$ cat config.mk
export PLATFORM = ihp-sg13g2
export DESIGN_NAME = soc_boot_ctrl
export DESIGN_NICKNAME = d
export VERILOG_FILES = /design/src/rtl/soc_boot_ctrl.sv
export SDC_FILE = /design/constraint.sdc
export NUM_CORES = 1
export LEC_CHECK = 0
export BUFFER_PORTS_ARGS = -buffer_cell sg13g2_buf_2
export CAP_MARGIN = 20
export CORE_UTILIZATION = 45
export DETAILED_ROUTE_END_ITERATION = 7
export PLACE_DENSITY = 0.69
export SYNTH_ARGS = -nofsm -noshare
export SYNTH_HDL_FRONTEND = slang
export SYNTH_SLANG_ARGS = --single-unit
$ cat constraint.sdc
create_clock -name clk -period 1.3 [get_ports clk]
set_input_delay 0.13 -clock clk [delete_from_list [all_inputs] [get_ports clk]]
set_output_delay 0.13 -clock clk [all_outputs]
set_load 0.02 [all_outputs]
$ cat src/rtl/soc_boot_ctrl.sv
// soc_boot_ctrl: UART-driven boot/debug controller.
// Parses a byte command stream from the UART receiver, holds the SoC core in
// reset until told to release it, performs word reads/writes on the SoC
// memory port and returns responses through the UART transmitter.
//
// Commands (multi-byte fields little-endian):
//   'W' A0..A3 D0..D3 [C]  write word   -> ACK (0x06)
//   'R' A0..A3             read word    -> 4 data bytes, LSB first
//   'G'                    release core -> ACK
//   'H'                    hold core    -> ACK
//   unknown opcode / inter-byte timeout -> NAK (0x15)
// mem_addr = A[ADDR_W+1:2].
//
// Optional build macro: BOOT_CHECKSUM_EN -- 'W' carries a 10th byte C that
// must equal the XOR of A0..A3,D0..D3; on mismatch no access is made and NAK
// is returned.
//
// Ports:
//   clk, rst_n            clock, asynchronous active-low reset
//   rx_valid, rx_data     received byte strobe (no backpressure)
//   tx_valid, tx_data     response byte, held until tx_ready
//   tx_ready              transmitter accepts tx_data this cycle
//   mem_req, mem_we       memory request / write enable
//   mem_addr, mem_wdata   word address / write data
//   mem_rdata, mem_ack    read data / one-cycle completion strobe
//   core_reset            active-high reset to the SoC core
//   overrun               sticky: byte arrived while not accepting
module soc_boot_ctrl #(
  parameter int unsigned ADDR_W         = 12,
  parameter int unsigned TIMEOUT_CYCLES = 100000
) (
  input  logic              clk,
  input  logic              rst_n,
  input  logic              rx_valid,
  input  logic [7:0]        rx_data,
  output logic              tx_valid,
  output logic [7:0]        tx_data,
  input  logic              tx_ready,
  output logic              mem_req,
  output logic              mem_we,
  output logic [ADDR_W-1:0] mem_addr,
  output logic [31:0]       mem_wdata,
  input  logic [31:0]       mem_rdata,
  input  logic              mem_ack,
  output logic              core_reset,
  output logic              overrun
);

  localparam logic [7:0] OP_W = 8'h57;
  localparam logic [7:0] OP_R = 8'h52;
  localparam logic [7:0] OP_G = 8'h47;
  localparam logic [7:0] OP_H = 8'h48;
  localparam logic [7:0] ACK  = 8'h06;
  localparam logic [7:0] NAK  = 8'h15;

  localparam int unsigned    TW       = $clog2(TIMEOUT_CYCLES);
  localparam logic [TW-1:0]  TMO_LAST = TW'(TIMEOUT_CYCLES - 1);

  typedef enum logic [2:0] {
    IDLE,
    GET_ADDR,
    GET_DATA,
`ifdef BOOT_CHECKSUM_EN
    GET_CSUM,
`endif
    MEM,
    RESP,
    SEND_RD
  } state_t;

  state_t          state, state_n;
  logic [1:0]      byte_cnt, byte_cnt_n;
  logic            is_wr, is_wr_n;
  logic [31:0]     addr_sh, addr_sh_n;
  logic [31:0]     data_sh, data_sh_n;
  logic [31:0]     rd_data, rd_data_n;
  logic [1:0]      rd_idx, rd_idx_n;
  logic [TW-1:0]   tmo, tmo_n;
  logic            tmo_hit;
`ifdef BOOT_CHECKSUM_EN
  logic [7:0]      csum, csum_n;
`endif
  logic              tx_valid_n;
  logic [7:0]        tx_data_n;
  logic              mem_req_n, mem_we_n;
  logic [ADDR_W-1:0] mem_addr_n;
  logic [31:0]       mem_wdata_n;
  logic              core_reset_n, overrun_n;

  always_ff @(posedge clk or negedge rst_n) begin
    if (!rst_n) begin
      state      <= IDLE;
      byte_cnt   <= '0;
      is_wr      <= 1'b0;
      addr_sh    <= '0;
      data_sh    <= '0;
      rd_data    <= '0;
      rd_idx     <= '0;
      tmo        <= '0;
`ifdef BOOT_CHECKSUM_EN
      csum       <= '0;
`endif
      tx_valid   <= 1'b0;
      tx_data    <= '0;
      mem_req    <= 1'b0;
      mem_we     <= 1'b0;
      mem_addr   <= '0;
      mem_wdata  <= '0;
      core_reset <= 1'b1;
      overrun    <= 1'b0;
    end else begin
      state      <= state_n;
      byte_cnt   <= byte_cnt_n;
      is_wr      <= is_wr_n;
      addr_sh    <= addr_sh_n;
      data_sh    <= data_sh_n;
      rd_data    <= rd_data_n;
      rd_idx     <= rd_idx_n;
      tmo        <= tmo_n;
`ifdef BOOT_CHECKSUM_EN
      csum       <= csum_n;
`endif
      tx_valid   <= tx_valid_n;
      tx_data    <= tx_data_n;
      mem_req    <= mem_req_n;
      mem_we     <= mem_we_n;
      mem_addr   <= mem_addr_n;
      mem_wdata  <= mem_wdata_n;
      core_reset <= core_reset_n;
      overrun    <= overrun_n;
    end
  end

  always_comb begin
    state_n      = state;
    byte_cnt_n   = byte_cnt;
    is_wr_n      = is_wr;
    addr_sh_n    = addr_sh;
    data_sh_n    = data_sh;
    rd_data_n    = rd_data;
    rd_idx_n     = rd_idx;
    tmo_n        = '0;
    tmo_hit      = (tmo == TMO_LAST);
`ifdef BOOT_CHECKSUM_EN
    csum_n       = csum;
`endif
    tx_valid_n   = tx_valid;
    tx_data_n    = tx_data;
    mem_req_n    = mem_req;
    mem_we_n     = mem_we;
    mem_addr_n   = mem_addr;
    mem_wdata_n  = mem_wdata;
    core_reset_n = core_reset;
    overrun_n    = overrun;

    case (state)
      IDLE: begin
        if (rx_valid) begin
          byte_cnt_n = '0;
`ifdef BOOT_CHECKSUM_EN
          csum_n     = '0;
`endif
          case (rx_data)
            OP_W: begin is_wr_n = 1'b1; state_n = GET_ADDR; end
            OP_R: begin is_wr_n = 1'b0; state_n = GET_ADDR; end
            OP_G: begin
              core_reset_n = 1'b0;
              tx_valid_n   = 1'b1;
              tx_data_n    = ACK;
              state_n      = RESP;
            end
            OP_H: begin
              core_reset_n = 1'b1;
              tx_valid_n   = 1'b1;
              tx_data_n    = ACK;
              state_n      = RESP;
            end
            default: begin
              tx_valid_n = 1'b1;
              tx_data_n  = NAK;
              state_n    = RESP;
            end
          endcase
        end
      end

      GET_ADDR: begin
        // A byte on the timeout cycle is still taken, so rx_valid is tested first.
        if (rx_valid) begin
          addr_sh_n  = {rx_data, addr_sh[31:8]};
          byte_cnt_n = byte_cnt + 2'd1;
`ifdef BOOT_CHECKSUM_EN
          csum_n     = csum ^ rx_data;
`endif
          if (byte_cnt == 2'd3) begin
            if (is_wr) begin
              state_n = GET_DATA;
            end else begin
              state_n    = MEM;
              mem_req_n  = 1'b1;
              mem_we_n   = 1'b0;
              mem_addr_n = addr_sh_n[ADDR_W+1:2];
            end
          end
        end else if (tmo_hit) begin
          tx_valid_n = 1'b1;
          tx_data_n  = NAK;
          state_n    = RESP;
        end else begin
          tmo_n = tmo + TW'(1);
        end
      end

      GET_DATA: begin
        if (rx_valid) begin
          data_sh_n  = {rx_data, data_sh[31:8]};
          byte_cnt_n = byte_cnt + 2'd1;
`ifdef BOOT_CHECKSUM_EN
          csum_n     = csum ^ rx_data;
          if (byte_cnt == 2'd3) state_n = GET_CSUM;
`else
          if (byte_cnt == 2'd3) begin
            state_n     = MEM;
            mem_req_n   = 1'b1;
            mem_we_n    = 1'b1;
            mem_addr_n  = addr_sh[ADDR_W+1:2];
            mem_wdata_n = data_sh_n;
          end
`endif
        end else if (tmo_hit) begin
          tx_valid_n = 1'b1;
          tx_data_n  = NAK;
          state_n    = RESP;
        end else begin
          tmo_n = tmo + TW'(1);
        end
      end

`ifdef BOOT_CHECKSUM_EN
      GET_CSUM: begin
        if (rx_valid) begin
          if (rx_data == csum) begin
            state_n     = MEM;
            mem_req_n   = 1'b1;
            mem_we_n    = 1'b1;
            mem_addr_n  = addr_sh[ADDR_W+1:2];
            mem_wdata_n = data_sh;
          end else begin
            tx_valid_n = 1'b1;
            tx_data_n  = NAK;
            state_n    = RESP;
          end
        end else if (tmo_hit) begin
          tx_valid_n = 1'b1;
          tx_data_n  = NAK;
          state_n    = RESP;
        end else begin
          tmo_n = tmo + TW'(1);
        end
      end
`endif

      MEM: begin
        if (rx_valid) overrun_n = 1'b1;
        if (mem_ack) begin
          mem_req_n  = 1'b0;
          tx_valid_n = 1'b1;
          if (is_wr) begin
            tx_data_n = ACK;
            state_n   = RESP;
          end else begin
            rd_data_n = mem_rdata;
            tx_data_n = mem_rdata[7:0];
            rd_idx_n  = '0;
            state_n   = SEND_RD;
          end
        end
      end

      RESP: begin
        if (rx_valid) overrun_n = 1'b1;
        if (tx_ready) begin
          tx_valid_n = 1'b0;
          state_n    = IDLE;
        end
      end

      SEND_RD: begin
        if (rx_valid) overrun_n = 1'b1;
        // rd_data shifts right so the byte on tx_data is always rd_data[7:0].
        if (tx_ready) begin
          if (rd_idx == 2'd3) begin
            tx_valid_n = 1'b0;
            state_n    = IDLE;
          end else begin
            rd_idx_n  = rd_idx + 2'd1;
            rd_data_n = {8'h00, rd_data[31:8]};
            tx_data_n = rd_data[15:8];
          end
        end
      end

      default: state_n = IDLE;
    endcase
  end

endmodule

# After elaboration in Yosys (flattened, before gate mapping)
# Index checks and enable logic that the tools add are counted.
[classes]
muxes = 67
eq_ne = 30
n_addsub = 3
n_reduce_logical = 26
[ops]
columns = ["operator", "n"]
rows = [
  ["$mux 32", 4],
  ["$pmux 32 s2", 1],
  ["$mux 12", 5],
  ["$mux 8", 7],
  ["$mux 17", 3],
  ["$mux 3", 11],
  ["$eq 8x7->1 const B", 4],
  ["$pmux 8 s4", 1],
  ["$ne 2x2->1 const B", 14],
  ["$pmux 12 s2", 1],
  ["$mux 1", 19],
  ["$pmux 3 s6", 1],
  ["$add 17x1->17 const B", 1],
  ["$eq 17x17->1 const B", 1],
  ["$pmux 8 s2", 1],
  ["$reduce_and 7->1", 2],
  ["$mux 2", 6],
  ["$reduce_and 3->1", 4],
  ["$reduce_bool 2->1", 5],
  ["$reduce_and 9->1", 1],
  ["$pmux 2 s2", 2],
  ["$reduce_and 8->1", 1],
  ["$eq 3x2->1 const B", 2],
  ["$eq 3x3->1 const B", 2],
  ["17 further kinds", 27],
]
[totals]
regBits = 178
out_inout_bits = 57
input_bits = 45
elab_cells = 142

# Depth between registers and ports, before layout
[logic_depth]
depth_word = 5
depth_mapped = 9
ltp_nobuf = 5

# Least setup slack after synthesis
# No wires, ideal clock.
[synth_timing]
kind = "flip-flop to flip-flop"
start = "reg tmo[0]"
end = "reg tx_data[0]"
setup_time_ns = 0.122
required_ns = 1.178
path_slack_ns = 0.141
n_path_buf = 1
path_stages_with_launch = 7
synth_period_minus_slack_ns = 1.159
t_arrival_ns = 1.037
path_cell_list = "dfrbpq_1 -> and4_2 -> and4_1 -> a21oi_2 -> nor3_2 -> buf_8 -> mux2_1"
[synth_between]
elab_chain_cells = 3
[synth_lines]
columns = ["element", "line_no", "source"]
rows = [
  ["from (decl)", "78", "logic [TW-1:0] tmo, tmo_n;"],
  ["from (signal assigned)", "119", "tmo <= tmo_n;"],
  ["$eq 17x17->1", "143", "tmo_hit = (tmo == TMO_LAST);"],
  ["$ne 2x1->1 (no line)", "n/a", ""],
  ["$reduce_and 8->1 (no line)", "n/a", ""],
  ["to (signal assigned)", "124", "tx_data <= tx_data_n;"],
  ["to (decl)", "37", "output logic [7:0] tx_data,"],
]
# Every way passes these cells.
# A chain may end at the register's enable or synchronous reset.

# Worst setup path in the final report
[layout_timing]
start = "reg state[2]"
end = "reg mem_addr[5]"
[layout_between]
elab_chain_cells = 3
elab_cells_between_ends = 10
cone_classes = "eq/ne: 7; mux: 1; reduce/logical: 2"
[layout_lines]
columns = ["element", "line_no", "source"]
rows = [
  ["from (decl)", "71", "state_t state, state_n;"],
  ["from (signal assigned)", "112", "state <= state_n;"],
  ["$eq 3x2->1 / $eq 3x1->1 (equally long branches)", "156", "case (state)"],
  ["$ne 2x2->1 (no line) / $reduce_bool 2->1 (equally long branches)", "n/a", ""],
  ["$reduce_and 6->1 (no line)", "n/a", ""],
  ["to (signal assigned)", "127", "mem_addr <= mem_addr_n;"],
  ["to (decl)", "41", "output logic [ADDR_W-1:0] mem_addr,"],
]
# Several ways; a longest one is shown, not always the timed one.

==> results.py <==
metrics = {
    "run_status": {
        "status": "complete, but fails checks",
        "failed_checks": "max-fanout violations",
    },
    "detailed_routing": {
        "viasPerCell": 6.12,
        "routed_wl_mm": 22.3,
        "wl_metal2_mm": 12.2,
        "route.detailed.drc": 0,
        "routed.top_layer": "Metal4",
        "first_pass_iters": 4,
        "ant_nets": 0,
        "vias": 4702,
        "drtIter0Drc": 180,
        "wl_per_cell_um": 29.0,
        "wl_metal3_mm": 9.77,
        "wl_metal4_um": 301,
    },
    "clock_tree": {
        "cts.sinks": 160,
        "cts_buffer_depth": 3,
        "insertion_delay_ns": 0.37,
        "cts_tree": "done",
        "clk_pin_slew_worst_paths_ns": 0.03,
        "cts_root_buf": "buf_8",
        "numCtsBuffers": 49,
        "h-tree-depth": 5,
    },
    "die": {
        "die_area_sq_um": 42500,
        "die_x_um": 206,
        "coreArea_sq_um": 28300,
        "boundaryPins": 102,
        "nWellTaps": 0,
        "start_util_pct": 46.5,
        "die_h_um": 206,
        "fp-row-count": 44,
    },
    "timing": {
        "final-hold-violation-count": 0,
        "slew_headroom_pct": 89.7,
        "worst_slew_pin_slew_ns": 0.259,
        "drv_fanout": 1,
        "layout_min_cycle_time_ns": 1.24,
        "timing.final.ws_setup_ns": 0.0600,
        "min_period_over_period_pct": 95.4,
        "rsz0062_at_grt": "yes",
        "maxSlewViolCount": 0,
        "setup_viol": 0,
        "fmax_ghz": 0.806,
        "whs_ns": 0.0120,
        "finClkSkew_ns": 0.00902,
    },
    "layout": {
        "num-nets-final": 815,
        "layoutNonFillerInstCount": 768,
        "antenna_cells": 0,
        "fill_cells": 1409,
        "drive_gt1_share_pct": 25.4,
        "area_growth_pct": 22.5,
        "finalCoreUtilization_pct": 56.9,
    },
    "placement": {
        "place_ws_ns": 0.0242,
        "dp_hpwl_mm": 16.8,
        "gp_congestion": 0.543,
        "dp.cells": 701,
        "io_buffers": 101,
    },
    "critical_path": {
        "cp-startpoint": "state[2]",
        "worstSetupEndpointType": "register",
        "cp.arrival_ns": 1.49,
        "cp-start-kind": "register",
        "path_max_fanout": 8,
        "timing.rr.start": "state[2]",
        "critical_path_class": "register to register",
        "reg2reg_depth": 7,
        "required_ns": 1.55,
    },
    "min_path": {
        "min_path_cells": 3,
        "worstHoldPathType": "primary input to register",
        "hold_path_startpoint": "rx_data[2]",
    },
    "pwr": {
        "power.internal_mw": 13.2,
        "p_comb_share_pct": 12.5,
        "power_density_nw_per_um2": 1000,
        "swShare_pct": 18.2,
        "power_mw": 16.2,
        "p_switching_mw": 2.94,
        "ir_drop_uv": 17500,
        "seqPwrFrac_pct": 55.1,
        "leakage_nw": 897,
        "p_clk_share_pct": 32.4,
    },
    "grt": {
        "grtUsageTotal_pct": 7.16,
        "first_global_vias": 5052,
        "grt_max_degree": 17,
        "gr-total-overflow": 0,
        "antenna_found_initial": 0,
        "grt_pass1_wl_mm": 35.0,
    },
    "logic_synthesis": {
        "avgSynthCellArea_sq_um": 23.9,
        "netlist.area_leader.share_pct": 59.5,
        "synth_xor_area_share_pct": 1.98,
        "synth_comb_area_leader": "multiplexers",
        "syn_nets": 597,
        "synth_most_common_cell": "dfrbpq_1",
        "synthMuxAreaShare_pct": 20.8,
        "synth_compound_area_share_pct": 4.45,
        "synth-main-ff-cell": "dfrbpq_1",
        "yosysSeqAreaShare_pct": 59.5,
        "synth_area_sq_um": 13200,
        "synth_cells": 552,
        "ys_ff_latch": 160,
        "yosys.area_share.simple_pct": 8.36,
        "synth_area_leaders": "dfrbpq_1, mux2_1, buf_8, a22oi_1, nor2_1",
        "ys_top_cells_by_count": "dfrbpq_1, mux2_1, nor2_1",
        "ys_types": 38,
        "yosys.area.top_type": "dfrbpq_1",
        "synth-warning-count": 1,
    },
    "run": {
        "drv_cap": 0,
    },
}
## routing by layer
metal | vias up | GRT usage, %
Metal1 | 2507 | -
Metal2 | 2139 | 17.9
Metal3 | 56 | 11.3
Metal4 | 0 | 0.157
Metal5 | - | 0
## sequential cells by signal, indices dropped and copies added (netlist names)
name,cells
core_reset,1
mem_we,1
mem_req,1
addr_sh,30
data_sh,24
mem_wdata,32
rd_idx,2
overrun,1
mem_addr,12
rd_data,24
is_wr,1
byte_cnt,2
tx_data,8
tx_valid,1
tmo,17
state,3
## power by group through the flow
stage	logic (mW)	registers, mW	clock network [mW]
detailed placement	1.96	8.97	0
CTS	1.99	8.92	5.31
finish	2.02	8.91	5.24
global placement	1.92	8.92	0
floorplan	1.40	8.89	0
global route	2.20	9.02	5.52
## what timing repair did
item | 4_1_cts | 5_1_grt
hold buffers | 12 | 0
setup endpoints to repair | 0 | 26
resized for setup | 0 | 10
hold endpoints to repair | 16 | 0
setup buffers | 0 | 6
## final timing paths
path	endpoint	slack (ns)
worst max-delay path	mem_addr[5]	0.06
worst min register to register	tmo[0]	0.28
worst max register to register	mem_addr[5]	0.06
worst min-delay path	is_wr	0.01
max in group asynchronous	rd_data[29]	0.68
min in group asynchronous	tmo[15]	0.02
## cells in the final DEF, fill, tap and decap left out, drive strengths merged
cell and instances:
dlygate4sd3 12, and3 3, a21oi 6, nand2b 9
or4 1, nand3 9, and4 4, xor2 12
buf 237, o21ai 20, and2 7, inv 20
nor4 4, nand3b 4, a221oi 2, nor2 28
nor2b 12, nor3 5, or3 4, nand4 2
a22oi 19, nand2 21, xnor2 6, a21o 8
or2 2, mux2 151, dfrbpq 160
## stage by stage
stage | TNS [ns] | instance area [sq um]
finish | 0 | 16100
global route | -0.00391 | 16100
floorplan | 0 | 13200
global placement | 0 | 14300
detailed placement | 0 | 14300
CTS | 0 | 16000
## layout make-up
cell class,count,area (sq um),area share [%]
Sequential cell,160,7840,48.6
Timing Repair Buffer,200,1980,12.3
Inverter,20,109,0.675
Multi-Input combinational cell,339,4700,29.1
Clock buffer,49,1500,9.33
## critical path, cell delays in order, from the launching register on
cell	delay, ns
dfrbpq_1	0.25
buf_1	0.12
nand2b_1	0.13
nor2_2	0.10
buf_4	0.14
buf_8	0.09
mux2_1	0.17
mux2_1	0.11
## kinds of logic (layout without fill, tap and decap cells)
family | after synthesis | in the layout
AO/OA/AOI/OAI | 55 | 55
XOR/XNOR | 18 | 18
buffers and inverters | 53 | 269
flip-flops | 160 | 160
multiplexers | 151 | 151
AND/OR/NAND/NOR | 115 | 115
(Power assumes the default switching activity.)
